<file path="src/rtl/pipe_mem_arbiter_if.sv">
// Pipeline/memory bundle for pipe_mem_arbiter: fetch and MEM-stage request ports, memory port, stalls.
// master = arbiter side; slave = pipeline and memory side.
interface pipe_mem_arbiter_if #(
    parameter int ADDR_W = 32,
    parameter int DATA_W = 32
);
    logic              if_req;
    logic [ADDR_W-1:0] if_addr;
    logic [DATA_W-1:0] if_rdata;
    logic              if_ack;
    logic              dm_read;
    logic              dm_write;
    logic [2:0]        dm_beop;
    logic [ADDR_W-1:0] dm_addr;
    logic [DATA_W-1:0] dm_wdata;
    logic [DATA_W-1:0] dm_rdata;
    logic              dm_ack;
    logic              mem_req;
    logic              mem_we;
    logic [3:0]        mem_be;
    logic [ADDR_W-1:0] mem_addr;
    logic [DATA_W-1:0] mem_wdata;
    logic [DATA_W-1:0] mem_rdata;
    logic              mem_ready;
    logic              stall_if;
    logic              stall_mem;
    logic              err;

    modport master (
        input  if_req, if_addr, dm_read, dm_write, dm_beop, dm_addr, dm_wdata,
               mem_rdata, mem_ready,
        output if_rdata, if_ack, dm_rdata, dm_ack, mem_req, mem_we, mem_be,
               mem_addr, mem_wdata, stall_if, stall_mem, err
    );

    modport slave (
        output if_req, if_addr, dm_read, dm_write, dm_beop, dm_addr, dm_wdata,
               mem_rdata, mem_ready,
        input  if_rdata, if_ack, dm_rdata, dm_ack, mem_req, mem_we, mem_be,
               mem_addr, mem_wdata, stall_if, stall_mem, err
    );
endinterface

</file>
<file path="src/rtl/pipe_mem_arbiter.sv">
// Single-port memory arbiter for fetch and MEM-stage data, data has priority; 2-cycle min request-to-ack.
// Optional busy-state timeout with sticky err is enabled by defining MEM_TIMEOUT_EN.
module pipe_mem_arbiter #(
    parameter int ADDR_W  = 32,
    parameter int DATA_W  = 32,
    parameter int TIMEOUT = 15
) (
    input logic             clk,
    input logic             rst,
    pipe_mem_arbiter_if.master bus
);
    typedef enum logic [1:0] {IDLE, DM_BUSY, IF_BUSY} state_t;

    state_t            state_q, state_d;
    logic              mem_req_q, mem_req_d;
    logic              mem_we_q, mem_we_d;
    logic [3:0]        mem_be_q, mem_be_d;
    logic [ADDR_W-1:0] mem_addr_q, mem_addr_d;
    logic [DATA_W-1:0] mem_wdata_q, mem_wdata_d;
    logic [DATA_W-1:0] if_rdata_q, if_rdata_d;
    logic [DATA_W-1:0] dm_rdata_q, dm_rdata_d;
    logic              if_ack_q, if_ack_d;
    logic              dm_ack_q, dm_ack_d;

    logic              dm_any, ack_pend, busy, tmo, finish;
    logic [DATA_W-1:0] rsp_data;

    function automatic logic [3:0] be_of(input logic [2:0] op, input logic [1:0] a);
        case (op)
            3'b001:  be_of = a[1] ? 4'b1100 : 4'b0011;
            3'b010:  be_of = 4'b0001 << a;
            default: be_of = 4'b1111;
        endcase
    endfunction

    function automatic logic [DATA_W-1:0] wdata_of(input logic [2:0] op, input logic [DATA_W-1:0] d);
        case (op)
            3'b001:  wdata_of = {2{d[15:0]}};
            3'b010:  wdata_of = {4{d[7:0]}};
            default: wdata_of = d;
        endcase
    endfunction

    assign dm_any   = bus.dm_read | bus.dm_write;
    // Holding off grants in the ack cycle stops a requester that has not yet dropped from re-granting.
    assign ack_pend = if_ack_q | dm_ack_q;
    assign busy     = (state_q == DM_BUSY) || (state_q == IF_BUSY);

`ifdef MEM_TIMEOUT_EN
    localparam int CNT_W = $clog2(TIMEOUT + 1);
    logic [CNT_W-1:0] cnt_q, cnt_d;
    logic             err_q, err_d;

    // mem_ready in the timeout cycle wins, so it masks the abort.
    assign tmo   = busy & (cnt_q == CNT_W'(TIMEOUT - 1)) & ~bus.mem_ready;
    assign cnt_d = busy ? cnt_q + CNT_W'(1) : '0;
    assign err_d = err_q | tmo;

    always_ff @(posedge clk or posedge rst) begin
        if (rst) begin
            cnt_q <= '0;
            err_q <= 1'b0;
        end else begin
            cnt_q <= cnt_d;
            err_q <= err_d;
        end
    end

    assign bus.err = err_q;
`else
    assign tmo     = 1'b0;
    assign bus.err = 1'b0;
`endif

    assign finish   = bus.mem_ready | tmo;
    assign rsp_data = tmo ? DATA_W'(32'hDEADBEEF) : bus.mem_rdata;

    always_ff @(posedge clk or posedge rst) begin
        if (rst) state_q <= IDLE;
        else     state_q <= state_d;
    end

    always_comb begin
        state_d = state_q;
        case (state_q)
            IDLE: begin
                if (!ack_pend) begin
                    if (dm_any)          state_d = DM_BUSY;
                    else if (bus.if_req) state_d = IF_BUSY;
                end
            end
            DM_BUSY, IF_BUSY: if (finish) state_d = IDLE;
            default: state_d = IDLE;
        endcase
    end

    always_comb begin
        mem_req_d   = mem_req_q;
        mem_we_d    = mem_we_q;
        mem_be_d    = mem_be_q;
        mem_addr_d  = mem_addr_q;
        mem_wdata_d = mem_wdata_q;
        if_rdata_d  = if_rdata_q;
        dm_rdata_d  = dm_rdata_q;
        if_ack_d    = 1'b0;
        dm_ack_d    = 1'b0;
        case (state_q)
            IDLE: begin
                if (!ack_pend) begin
                    if (dm_any) begin
                        mem_req_d   = 1'b1;
                        mem_we_d    = bus.dm_write;
                        mem_be_d    = be_of(bus.dm_beop, bus.dm_addr[1:0]);
                        mem_addr_d  = bus.dm_addr & ~ADDR_W'(3);
                        mem_wdata_d = wdata_of(bus.dm_beop, bus.dm_wdata);
                    end else if (bus.if_req) begin
                        mem_req_d  = 1'b1;
                        mem_we_d   = 1'b0;
                        mem_be_d   = 4'b1111;
                        mem_addr_d = bus.if_addr & ~ADDR_W'(3);
                    end
                end
            end
            DM_BUSY: begin
                if (finish) begin
                    mem_req_d  = 1'b0;
                    dm_ack_d   = 1'b1;
                    dm_rdata_d = rsp_data;
                end
            end
            IF_BUSY: begin
                if (finish) begin
                    mem_req_d  = 1'b0;
                    if_ack_d   = 1'b1;
                    if_rdata_d = rsp_data;
                end
            end
            default: ;
        endcase
    end

    always_ff @(posedge clk or posedge rst) begin
        if (rst) begin
            mem_req_q   <= 1'b0;
            mem_we_q    <= 1'b0;
            mem_be_q    <= 4'b0000;
            mem_addr_q  <= '0;
            mem_wdata_q <= '0;
            if_rdata_q  <= '0;
            dm_rdata_q  <= '0;
            if_ack_q    <= 1'b0;
            dm_ack_q    <= 1'b0;
        end else begin
            mem_req_q   <= mem_req_d;
            mem_we_q    <= mem_we_d;
            mem_be_q    <= mem_be_d;
            mem_addr_q  <= mem_addr_d;
            mem_wdata_q <= mem_wdata_d;
            if_rdata_q  <= if_rdata_d;
            dm_rdata_q  <= dm_rdata_d;
            if_ack_q    <= if_ack_d;
            dm_ack_q    <= dm_ack_d;
        end
    end

    assign bus.mem_req   = mem_req_q;
    assign bus.mem_we    = mem_we_q;
    assign bus.mem_be    = mem_be_q;
    assign bus.mem_addr  = mem_addr_q;
    assign bus.mem_wdata = mem_wdata_q;
    assign bus.if_rdata  = if_rdata_q;
    assign bus.dm_rdata  = dm_rdata_q;
    assign bus.if_ack    = if_ack_q;
    assign bus.dm_ack    = dm_ack_q;

    assign bus.stall_mem = dm_any & ~dm_ack_q;
    assign bus.stall_if  = bus.stall_mem | (bus.if_req & ~if_ack_q);
endmodule
</file>
<file path="src/flat_wrapper.sv">
// flat-port wrapper written by rule: the top's interface ports become plain ports
module pipe_mem_arbiter_flat 
#(
    parameter int ADDR_W  = 32,
    parameter int DATA_W  = 32,
    parameter int TIMEOUT = 15
)
  (clk, rst, bus_if_req, bus_if_addr, bus_dm_read, bus_dm_write, bus_dm_beop, bus_dm_addr, bus_dm_wdata, bus_mem_rdata, bus_mem_ready, bus_if_rdata, bus_if_ack, bus_dm_rdata, bus_dm_ack, bus_mem_req, bus_mem_we, bus_mem_be, bus_mem_addr, bus_mem_wdata, bus_stall_if, bus_stall_mem, bus_err);
  pipe_mem_arbiter_if #(.ADDR_W(ADDR_W), .DATA_W(DATA_W)) bus_i ();
  input logic clk;
  input logic rst;
  input wire logic [$bits(bus_i.if_req)-1:0] bus_if_req;
  input wire logic [$bits(bus_i.if_addr)-1:0] bus_if_addr;
  input wire logic [$bits(bus_i.dm_read)-1:0] bus_dm_read;
  input wire logic [$bits(bus_i.dm_write)-1:0] bus_dm_write;
  input wire logic [$bits(bus_i.dm_beop)-1:0] bus_dm_beop;
  input wire logic [$bits(bus_i.dm_addr)-1:0] bus_dm_addr;
  input wire logic [$bits(bus_i.dm_wdata)-1:0] bus_dm_wdata;
  input wire logic [$bits(bus_i.mem_rdata)-1:0] bus_mem_rdata;
  input wire logic [$bits(bus_i.mem_ready)-1:0] bus_mem_ready;
  output wire logic [$bits(bus_i.if_rdata)-1:0] bus_if_rdata;
  output wire logic [$bits(bus_i.if_ack)-1:0] bus_if_ack;
  output wire logic [$bits(bus_i.dm_rdata)-1:0] bus_dm_rdata;
  output wire logic [$bits(bus_i.dm_ack)-1:0] bus_dm_ack;
  output wire logic [$bits(bus_i.mem_req)-1:0] bus_mem_req;
  output wire logic [$bits(bus_i.mem_we)-1:0] bus_mem_we;
  output wire logic [$bits(bus_i.mem_be)-1:0] bus_mem_be;
  output wire logic [$bits(bus_i.mem_addr)-1:0] bus_mem_addr;
  output wire logic [$bits(bus_i.mem_wdata)-1:0] bus_mem_wdata;
  output wire logic [$bits(bus_i.stall_if)-1:0] bus_stall_if;
  output wire logic [$bits(bus_i.stall_mem)-1:0] bus_stall_mem;
  output wire logic [$bits(bus_i.err)-1:0] bus_err;
  assign bus_i.if_req = bus_if_req;
  assign bus_i.if_addr = bus_if_addr;
  assign bus_i.dm_read = bus_dm_read;
  assign bus_i.dm_write = bus_dm_write;
  assign bus_i.dm_beop = bus_dm_beop;
  assign bus_i.dm_addr = bus_dm_addr;
  assign bus_i.dm_wdata = bus_dm_wdata;
  assign bus_i.mem_rdata = bus_mem_rdata;
  assign bus_i.mem_ready = bus_mem_ready;
  assign bus_if_rdata = bus_i.if_rdata;
  assign bus_if_ack = bus_i.if_ack;
  assign bus_dm_rdata = bus_i.dm_rdata;
  assign bus_dm_ack = bus_i.dm_ack;
  assign bus_mem_req = bus_i.mem_req;
  assign bus_mem_we = bus_i.mem_we;
  assign bus_mem_be = bus_i.mem_be;
  assign bus_mem_addr = bus_i.mem_addr;
  assign bus_mem_wdata = bus_i.mem_wdata;
  assign bus_stall_if = bus_i.stall_if;
  assign bus_stall_mem = bus_i.stall_mem;
  assign bus_err = bus_i.err;
  pipe_mem_arbiter #(.ADDR_W(ADDR_W), .DATA_W(DATA_W), .TIMEOUT(TIMEOUT)) u_core (.clk(clk), .rst(rst), .bus(bus_i));
endmodule
</file>
<file path="config.mk">
export PLATFORM = asap7
export DESIGN_NAME = pipe_mem_arbiter_flat
export DESIGN_NICKNAME = d
export VERILOG_FILES = /design/src/rtl/pipe_mem_arbiter_if.sv /design/src/rtl/pipe_mem_arbiter.sv /design/src/flat_wrapper.sv
export SDC_FILE = /design/constraint.sdc
export NUM_CORES = 1
export LEC_CHECK = 0
export ABC_CLOCK_PERIOD_IN_PS = 1110
export BUFFER_PORTS_ARGS = -buffer_cell BUFx4_ASAP7_75t_R
export CORE_ASPECT_RATIO = 0.5
export CORE_MARGIN = 2
export CORE_UTILIZATION = 50
export CORNER = WC
export CTS_BUF_LIST = BUFx8_ASAP7_75t_R BUFx16f_ASAP7_75t_R
export CTS_CLUSTER_SIZE = 12
export DETAILED_ROUTE_END_ITERATION = 6
export PLACE_DENSITY = 0.79
export SKIP_CTS_REPAIR_TIMING = 1
export SYNTH_ARGS = -nofsm -noshare
export SYNTH_HDL_FRONTEND = slang
export SYNTH_SLANG_ARGS = --single-unit
</file>
<file path="constraint.sdc">
# times in ps, capacitances in fF
create_clock -name clk -period 1110 [get_ports clk]
set_input_delay 333 -clock clk [delete_from_list [all_inputs] [get_ports clk]]
set_output_delay 333 -clock clk [all_outputs]
set_load 10 [all_outputs]
</file>
======== Word-level counts from Yosys, hierarchy flattened ========
Cells that the tools add are included.
word-level totals
  output and inout bits ................... 139
  register bits ........................... 138
  input bits .............................. 137
  logic and storage cells ................. 58
cells by class
  mux-type cells .......................... 22
  bitwise operators ....................... 8
  shifts and indexed selects .............. 1
  equality and inequality tests ........... 7
  reductions and logical operators ........ 10
operator list
  operator               number
  $mux W32               2
  $pmux W32 S2           1
  $mux W4                3
  $mux W1                9
  $reduce_and A3 Y1      3
  $mux W2                4
  $pmux W4 S2            1
  $pmux W2 S2            1
  $reduce_and A2 Y1      2
  $reduce_and A4 Y1      1
  $reduce_bool A2 Y1     2
  $shl A1 B2 Y4 const A  1
  $eq A3 B1 Y1 const B   1
  $eq A3 B2 Y1 const B   1
  $ne A3 B2 Y1 const B   1
  $not A1 Y1             3
  $or A1 B1 Y1           3
  $and A1 B1 Y1          2
  $eq A2 B1 Y1 const B   1
  $eq A2 B2 Y1 const B   1
  $logic_not A2 Y1       1
  $ne A2 B1 Y1 const B   1
  $ne A2 B2 Y1 const B   1
  $pmux W1 S2            1
  $reduce_or A2 Y1       1

======== Depth between registers and ports, before layout ========
Gate-level depths: netlist of run 1.
  word-level depth ........................ 4
  depth in mapped cells ................... 6
  mapped depth without buffers ............ 4

======== Least setup slack after synthesis of run 1 ========
OpenSTA, ideal clock, no wires.
  path kind ............................... input to output
  from .................................... in bus_dm_write
  to ...................................... out bus_stall_if
  required time ........................... 777.0 ps
  stages on the path ...................... 4
  path slack .............................. 197.2 ps
  buffers on the path ..................... 2
  data arrival time ....................... 579.8 ps
  cells stage by stage .................... OA21x2 -> BUFx6f -> BUFx2 -> AO21x1
between the ends
  longest elaborated chain between the ends .. 3
ends and longest elaborated chain
  element                  line                     source
  start, declared          flat_wrapper.sv:15       input wire logic [$bits(bus_i.dm_write)-1:0] bus_dm_write;
  $or A1 B1 Y1             pipe_mem_arbiter.sv:44   assign dm_any = bus.dm_read | bus.dm_write;
  $and A1 B1 Y1            pipe_mem_arbiter.sv:176  assign bus.stall_mem = dm_any & ~dm_ack_q;
  named net bus_stall_mem  flat_wrapper.sv:31       output wire logic [$bits(bus_i.stall_mem)-1:0] bus_stall_mem;
  $or A1 B1 Y1             pipe_mem_arbiter.sv:177  assign bus.stall_if = bus.stall_mem | (bus.if_req & ~if_ack_q);
  end, declared            flat_wrapper.sv:30       output wire logic [$bits(bus_i.stall_if)-1:0] bus_stall_if;
The timed path passes the listed nets, and every way through them passes these cells.

======== Worst setup path in the final report of run 1 ========
  from .................................... in bus_dm_read
  to ...................................... out bus_stall_if
between the ends
  longest elaborated chain between the ends .. 3
ends and longest elaborated chain
  element          line                     source
  start, declared  flat_wrapper.sv:14       input wire logic [$bits(bus_i.dm_read)-1:0] bus_dm_read;
  $or A1 B1 Y1     pipe_mem_arbiter.sv:44
  $and A1 B1 Y1    pipe_mem_arbiter.sv:176
  $or A1 B1 Y1     pipe_mem_arbiter.sv:177
No other way between the ends.

==> results.md, run 1 <==
* Seq/Total Area, Yosys at a little over half
* Avg Vias per Cell at 6.73
* Clock Root Buffer: BUFx8
* Cell variety after synth at 23
* Leak at 1490 nW
* IO Pins at 276
* FP Rows at 36
* Starting density of the core at 51.4%
* Arrival time worst endpoint at around 560 ps
* Routed wl M3 at 1310 um
* Hold_ws at 83.9 ps
* Vias in the first global route at 7574
* Total CTS buffers at 17
* CP max-delay cell: OA21x2
* Req. time, crit path at 777 ps
* Power consumption at 0.880 mW
* Setup tns final at 0 ps
* Delay-heaviest family, CP: buffers and inverters
* XOR/XNOR share of the synthesized area at 0.177%
* DR WL M4 at around 380 um
* Post-DP HPWL at between 2000 and 2500 um
* CP max stage delay at about 66 ps
* CP Capture Type: output pin
* DRT iter0 DRCs at about 230
* CTS max path bufs at 2
* Final min period at approximately 900 ps
* Placer Congestion at 0.558
* Main combinational cell family by area after synthesis: compound AO/OA/AOI/OAI gates
* Die width at 23.9 um
* Routed via count at about 8000
* Drt drc at 0
* Status: finished clean
* Simple-gate share of the synthesized area at 11.3%
* Die Ht at 14.0 um
* Max Slew Vio Count at 0
* Initial DRT Pass Iterations at 4
* Share of cells above drive strength 1 at around half
* Max VDD drop at 0.00229 V
* Worst-Skew Late Latency at 111 ps
* Largest net degree at the start of global routing at 85
* Routed WL per cell at 2.32 um
* Routed Antenna Nets at 0
* CTS tree: built
* TritonCTS Sinks at 136
* Tightest Hold Check Type: register to register
* Total Routed Length at 2750 um
* Max Cap Violations at 0
* Ys Warns at 1
* Worst-Margin Slew at 255 ps
* Critical Path Most Common Cell: BUFx4
* Grt ovf at 0
* RSZ-0062 raised after global routing: no
* Final setup viols at 0
* Core area at 193 um^2
* Crit start category: primary input
* Pwr dens at ~6400 mW/mm^2
* Crit path cell chain: BUFx4 > OA21x2 > AO21x1 > BUFx4
* Nets at 1238
* Peak Freq at 1.12 GHz
* Total Die Area at 334 um^2
* Period utilisation layout at 80.7%
* Global-route wire length before repair at about 4200 um
* Cell area after synthesis at a little under 100 um^2
* Post-placement setup slack at 215 ps
* Crit path buf inv count at 2
* Post-Synthesis Cells at 712
* Yosys reg bits at between 100 and 150
* Mean post-synth cell area at between 0.1 and 0.15 um^2
* CP Max Fanout at 32
* Critical path class: primary input to output pin
* Final core utilization at 71.7%
* PnR worst setup slack at 215 ps
* P&R area growth vs syn at 39.4%
* Post-synthesis adder-cell area fraction at 0%
* Port bufs at 270
* Slew headroom at between 20% and 30%
* Fin Clk Skew at ~8.0 ps
* H-Tree Depth at 4
* Compound-Gate Fraction of Synth Area at 26.1%
* Final hold viol count at 0
* CTS clock-pin slew for the worst setup and hold paths at roughly 18 ps
* DRT M2 WL at between 800 and 900 um
* Gr usage total at ~10%
* Antenna cell count at 0
metal layers:
layer,vias up,global-route usage [%],share of wire (%)
M1,2890,-,-
M7,-,0,0
M6,0,0,0
M5,0,5.11,9.6
M4,226,5.82,14
M2,4230,18.4,29
M3,634,19.9,48
power breakdown:
part	total [mW]	switching, mW	internal, mW
Sequential	0.220	0.0186	0.201
Combinational	0.520	0.332	0.187
Clock	0.140	0.0500	0.0899
kinds of logic after synthesis:
group                  after synthesis
other                                2
AO/OA/AOI/OAI                      257
buffers and inverters              190
AND/OR/NAND/NOR                    126
XOR/XNOR                             1
flip-flops                         136
synth_stat cells, drive strengths merged:
cell type  instances  share of area [%]
OA21             119                 12
BUF               45                3.9
AND5               1               0.12
OR3                4               0.35
INV              145                6.4
NAND2              9               0.85
AOI22             12                1.8
DFFASRHQN        136                 52
AOI21              9                1.1
TIEHI              1              0.044
AND2              41                3.6
AO21             107                9.8
TIELO              1              0.044
AND3               2               0.18
XNOR2              1               0.18
OR2               66                5.8
AO32              10                1.2
NOR2               3               0.32
metrics by stage:
| step | cells | cell area (um^2) |
|---|---|---|
| after floorplan | 849 | 105 |
| after global placement | 1154 | 132 |
| after detailed placement | 1154 | 132 |
| after CTS | 1186 | 138 |
| after global routing | 1186 | 138 |
| final | 1186 | 138 |
registers in the layout, summed over array words and instances, names as in the netlist:
register              flops
u_core.bus.dm_rdata      32
u_core.bus.if_rdata      32
u_core.bus.mem_wdata     32
u_core.bus.mem_addr      30
u_core.bus.mem_be         4
u_core.state_q            2
u_core.bus.dm_ack         1
u_core.bus.if_ack         1
u_core.bus.mem_req        1
u_core.bus.mem_we         1
worst paths after layout:
kind                                            from                  endpoint  slack, ps  depth (start not counted)
worst max-delay path                     bus_dm_read              bus_stall_if        215                          4
worst min-delay path            u_core.bus.mem_be[0]      u_core.bus.mem_be[0]         84                          1
worst max register to register     u_core.bus.dm_ack  u_core.bus.mem_wdata[31]        552                          6
worst min register to register  u_core.bus.mem_be[0]      u_core.bus.mem_be[0]         84                          1
max in group asynchronous                        rst   u_core.bus.mem_addr[12]        605                          3
min in group asynchronous                        rst   u_core.bus.mem_addr[28]        270                          2
placed cells by master (no fill, tap or decap), drive strengths merged, types with 4 or more instances in the layout:
master     instances
OA21             119
OR2               66
INV              157
NAND2              9
BUF              298
AND2              41
TIEHI            136
DFFASRHQN        136
AO32              10
AOI21              9
AOI22             12
AO21             107
OR3                4
final cells by class:
class	count	area, um^2
repair buffers	278	28.2
fillers	1063	54.5
inverters	145	6.42
clock inverters	12	0.729
flip-flops and latches	136	51.6
well taps	72	2.10
tie cells	139	6.08
clock buffers	20	5.83
multi-input cells	384	37.2
(Power assumes the default switching activity.)
==> inputs of run 2 (changes only) <==
- ABC_CLOCK_PERIOD_IN_PS: 1110 -> 920
- clock period: 1110 -> 920 ps (I/O delays scaled with it)
==> run 2 against run 1 <==
  * Sequential share of layout area down 0.098 points
  * Largest cell class unchanged
  * Critical path type unchanged
  * Register-to-register slack worse by 200 ps
  * Critical path depth unchanged
  * Highest routed layer unchanged
==> results.md, run 2 (synthesis results as in run 1) <==
* Most frequent cells in the layout: BUFx4 (270), INVx1 (144), DFFASRHQNx1 (136), TIEHIx1 (136), OA21x2 (119)
* Max Slew Vio Count at 0
* Grt ovf at 0
* Vias in the first global route at ~7500
* P&R area growth vs syn at 39.8%
* FP Rows at 36
* Starting density of the core at between 50% and 60%
* Port bufs at 270
* Seq pwr share at roughly a quarter
* Hold_ws at 84.2 ps
* Tightest Hold Check Type: register to register
* Clock Root Buffer: BUFx8
* Status: finished clean
* Share of cells above drive strength 1 at 50.9%
* Routed via count at 7952
* Most common cell after layout, fill and taps aside: BUFx4
* Final min period at about 740 ps
* NetSw at slightly below 0.5 mW
* Antenna cell count at 0
* Final core utilization at 71.9%
* Die Ht at about 14 um
* Clk pwr share at 16.0%
* CTS max path bufs at 2
* Nets at between 1000 and 1500
* Setup tns final at 0 ps
* Worst-Skew Late Latency at approximately 110 ps
* Gr usage total at 9.73%
* Post-DP Area at about 130 um^2
* Avg Vias per Cell at 6.69
* Leak at 1490 nW
* Arrival time worst endpoint at 464 ps
* Peak Freq at 1.35 GHz
* Final Cell Area at 138 um^2
* Final hold viol count at 0
* CTS clock-pin slew for the worst setup and hold paths at 18 ps
* Total Die Area at approximately 330 um^2
* Global-route wire length before repair at 4110 um
* CTS tree: built
* P_int at 0.575 mW
* Routed WL per cell at 2.28 um
* Crit start category: primary input
* TritonCTS Sinks at 136
* Worst-Margin Slew at 231 ps
* FILL cells at 1028
* DRT iter0 DRCs at 163
* Largest net degree at the start of global routing at 74
* Total Routed Length at about 2700 um
* CP Max Fanout at 7
* Fin Clk Skew at approximately 8 ps
* Pwr dens at 7680 mW/mm^2
* Period utilisation layout at 80.4%
* IO Pins at approximately 280
* RSZ-0062 raised after global routing: no
* Placer Congestion at between 0.5 and 0.6
* Sw Share at 45.8%
* CP Capture Type: output pin
* Post-DP HPWL at roughly 2100 um
* R2R depth at 5
* FF+latch area at roughly 52 um^2
* Final setup viols at 0
* Initial DRT Pass Iterations at 4
* Critical path class: primary input to output pin
* Max VDD drop at 0.00275 V
* Routed Antenna Nets at 0
* Multi-input logic area at 37.2 um^2
* PnR worst setup slack at 180 ps
* Drt drc at 0
* Hold depth at 1
* Slew headroom at between 20% and 30%
* Total CTS buffers at 17
* Req. time, crit path at 644 ps
* Post-placement setup slack at 149 ps
* Max Cap Violations at 0
* Core area at 193 um^2
* Comb power frac at 59.1%
* H-Tree Depth at 4
* Die width at 23.9 um
[run 2: layer usage]
layer / up-vias / wire (um) / global-route usage, %
M1: 2896 / - / -
M2: 4240 / 852 / 18.5
M3: 587 / 1250 / 19.2
M4: 229 / 294 / 4.46
M5: 0 / 305 / 6.08
M6: 0 / 0 / 0
M7: - / 0 / 0
[run 2: metrics by stage]
step	power (mW)	std cells
global placement	0.894	1157
CTS	1.07	1189
detailed placement	0.898	1157
floorplan	0.744	849
finish	1.06	1189
global route	1.09	1189
[run 2: area by class of cell]
cell class | instances | share of cell area [%]
flip-flops and latches | 136 | 37.2
multi-input cells | 384 | 26.9
repair buffers | 281 | 20.6
inverters | 145 | 4.64
tie cells | 139 | 4.39
clock buffers | 19 | 4.09
well taps | 72 | 1.52
clock inverters | 13 | 0.705
[run 2: power by group through the flow]
stage / Clock, mW / Combinational, mW / Sequential, mW
after CTS: 0.171 / 0.633 / 0.265
final: 0.170 / 0.629 / 0.265
after global placement: 0 / 0.628 / 0.266
after floorplan: 0 / 0.479 / 0.265
after detailed placement: 0 / 0.631 / 0.267
after global routing: 0.176 / 0.649 / 0.268
[run 2: worst max-delay path, cell delays in order]
cell and delay (ps):
BUFx4 37, OA21x2 54, AO21x1 39, BUFx4 55
[run 2: path summary, 6_finish.rpt]
path	start	end	slack, ps
worst min-delay path	u_core.bus.mem_wdata[16]	u_core.bus.mem_wdata[16]	84
worst min register to register	u_core.bus.mem_wdata[16]	u_core.bus.mem_wdata[16]	84
worst max register to register	u_core.bus.dm_ack	u_core.bus.mem_addr[21]	356
worst max-delay path	bus_dm_write	bus_stall_if	180
max in group asynchronous	rst	u_core.bus.dm_rdata[21]	473
min in group asynchronous	rst	u_core.bus.mem_addr[30]	222
==> inputs of run 3 (changes only) <==
- ABC_CLOCK_PERIOD_IN_PS: 920 -> 749
- clock period: 920 -> 749 ps (I/O delays scaled with it)
==> run 3 against run 2 <==
  * Design area hardly changed
  * Via count is 0.15% lower
  * Sequential share of layout area hardly changed
  * Count of clock-buffer cells in the layout is 2 higher
  * Register-to-register slack worse by 31 ps
  * Critical path type unchanged
  * Largest power group unchanged
==> results.md, run 3 (synthesis results as in run 1) <==
* Status: finished clean
* RSZ-0062 raised after global routing: no
* GR peak layer: M3
* Global-route wire length before repair at 4170 um
* Avg Vias per Cell at approximately 6.7
* Total Routed Length at roughly 2800 um
* Grt ovf at 0
* Peak Freq at 1.55 GHz
* DRT iter0 DRCs at ~160
* Tightest Hold Check Type: register to register
* Grt M2 use at ~18%
* Antenna cell count at 0
* M4 Usage GRT at 4.73%
* Crit start category: primary input
* Placed insts at 1158
* Largest net degree at the start of global routing at 90
* Final min period at 643 ps
* Fin Clk Skew at between 7 and 8 ps
* Period utilisation layout at between 80% and 90%
* CTS tree: built
* Hold_ws at 85.2 ps
* Nets at around 1200
* Post-placement setup slack at 107 ps
* CP Max Fanout at 7
* FP Rows at 36
* CP max stage delay at 58 ps
* Setup tns final at 0 ps
* Worst-Margin Slew at 262 ps
* Final hold viol count at 0
* Routed wl M3 at 1280 um
* Max Cap Violations at 0
* Post-DP HPWL at 2110 um
* Die width at 23.9 um
* Power consumption at between 1 and 1.5 mW
* Max VDD drop at 0.00338 V
* CTS max path bufs at 2
* FF+latch area at approximately 52 um^2
* Leak at 1490 nW
* DRT M2 WL at 835 um
* Placer Congestion at 0.554
* Slew headroom at 18.2%
* PnR worst setup slack at between 100 and 150 ps
* Crit path cell chain: BUFx4 > OA21x2 > AO21x1 > BUFx4
* Die Ht at 14.0 um
* Routed Antenna Nets at 0
* DR WL M4 at 324 um
* Gr usage total at 9.95%
* H-Tree Depth at 4
* Share of cells above drive strength 1 at 50.9%
* Vias in the first global route at roughly 7600
* Arrival time worst endpoint at 419 ps
* Max Slew Vio Count at 0
* Drt drc at 0
* Pwr dens at 9430 mW/mm^2
* Most common cell after layout, fill and taps aside: BUFx4
* Clock Root Buffer: BUFx8
* Final core utilization at 71.9%
* Final setup viols at 0
* Critical Path Most Common Cell: BUFx4
* Most frequent cells in the layout: BUFx4 (270), INVx1 (144), DFFASRHQNx1 (136), TIEHIx1 (136), OA21x2 (119)
* CP max-delay cell: OA21x2
* GR Util M3 at 19.9%
* Port bufs at 270
* CP Capture Type: output pin
* FILL cells at 1019
* IO Pins at 276
* P&R area growth vs syn at 39.9%
* Initial DRT Pass Iterations at 4
* Total Die Area at 334 um^2
* Routed via count at 7940
* Routed WL per cell at 2.32 um
* Starting density of the core at 51.4%
* Critical path class: primary input to output pin
* Fin cells at 1189
* Total CTS buffers at 17
* Worst-Skew Late Latency at 109 ps
* Core area at between 150 and 200 um^2
* Final Cell Area at 139 um^2
* Req. time, crit path at 524 ps
* TritonCTS Sinks at between 100 and 150
* Multi-input logic area at between 30 and 40 um^2
* CTS clock-pin slew for the worst setup and hold paths at 18 ps
* Post-DP Area at between 100 and 150 um^2
## run 3: path summary, 6_finish.rpt
path	startpoint	endpoint	slack [ps]	cells after the start
max	bus_dm_read	bus_stall_if	106	4
min	u_core.bus.mem_wdata[16]	u_core.bus.mem_wdata[16]	85	1
max reg2reg	u_core.state_q[0]	u_core.bus.mem_wdata[20]	325	5
min reg2reg	u_core.bus.mem_wdata[16]	u_core.bus.mem_wdata[16]	85	1
max in group asynchronous	rst	u_core.bus.mem_addr[17]	379	3
min in group asynchronous	rst	u_core.bus.mem_addr[30]	190	2
## run 3: layer usage
metal / part of all wire (%) / vias to the layer above
M1: - / 2897
M2: 30 / 4203
M3: 47 / 599
M4: 12 / 241
M5: 11 / 0
M6: 0 / 0
M7: 0 / -
## run 3: report_power, final
group	total, mW	internal [mW]	switching (mW)
Clock	0.210	0.136	0.0736
Sequential	0.325	0.298	0.0269
Combinational	0.772	0.278	0.493
Total	1.31	0.711	0.594
## run 3: critical path, delay by kind of cell
family	cells	cell delay [ps]
buf+inv	2	90
compound gates	2	100
## run 3: final cells by class
type / instances / area share (%)
tap: 72 / 1.51
inverter: 145 / 4.64
multi-input combinational: 384 / 26.8
tie: 139 / 4.39
timing repair buffer: 282 / 20.6
clock buffer: 21 / 4.33
sequential: 136 / 37.2
clock inverter: 10 / 0.463
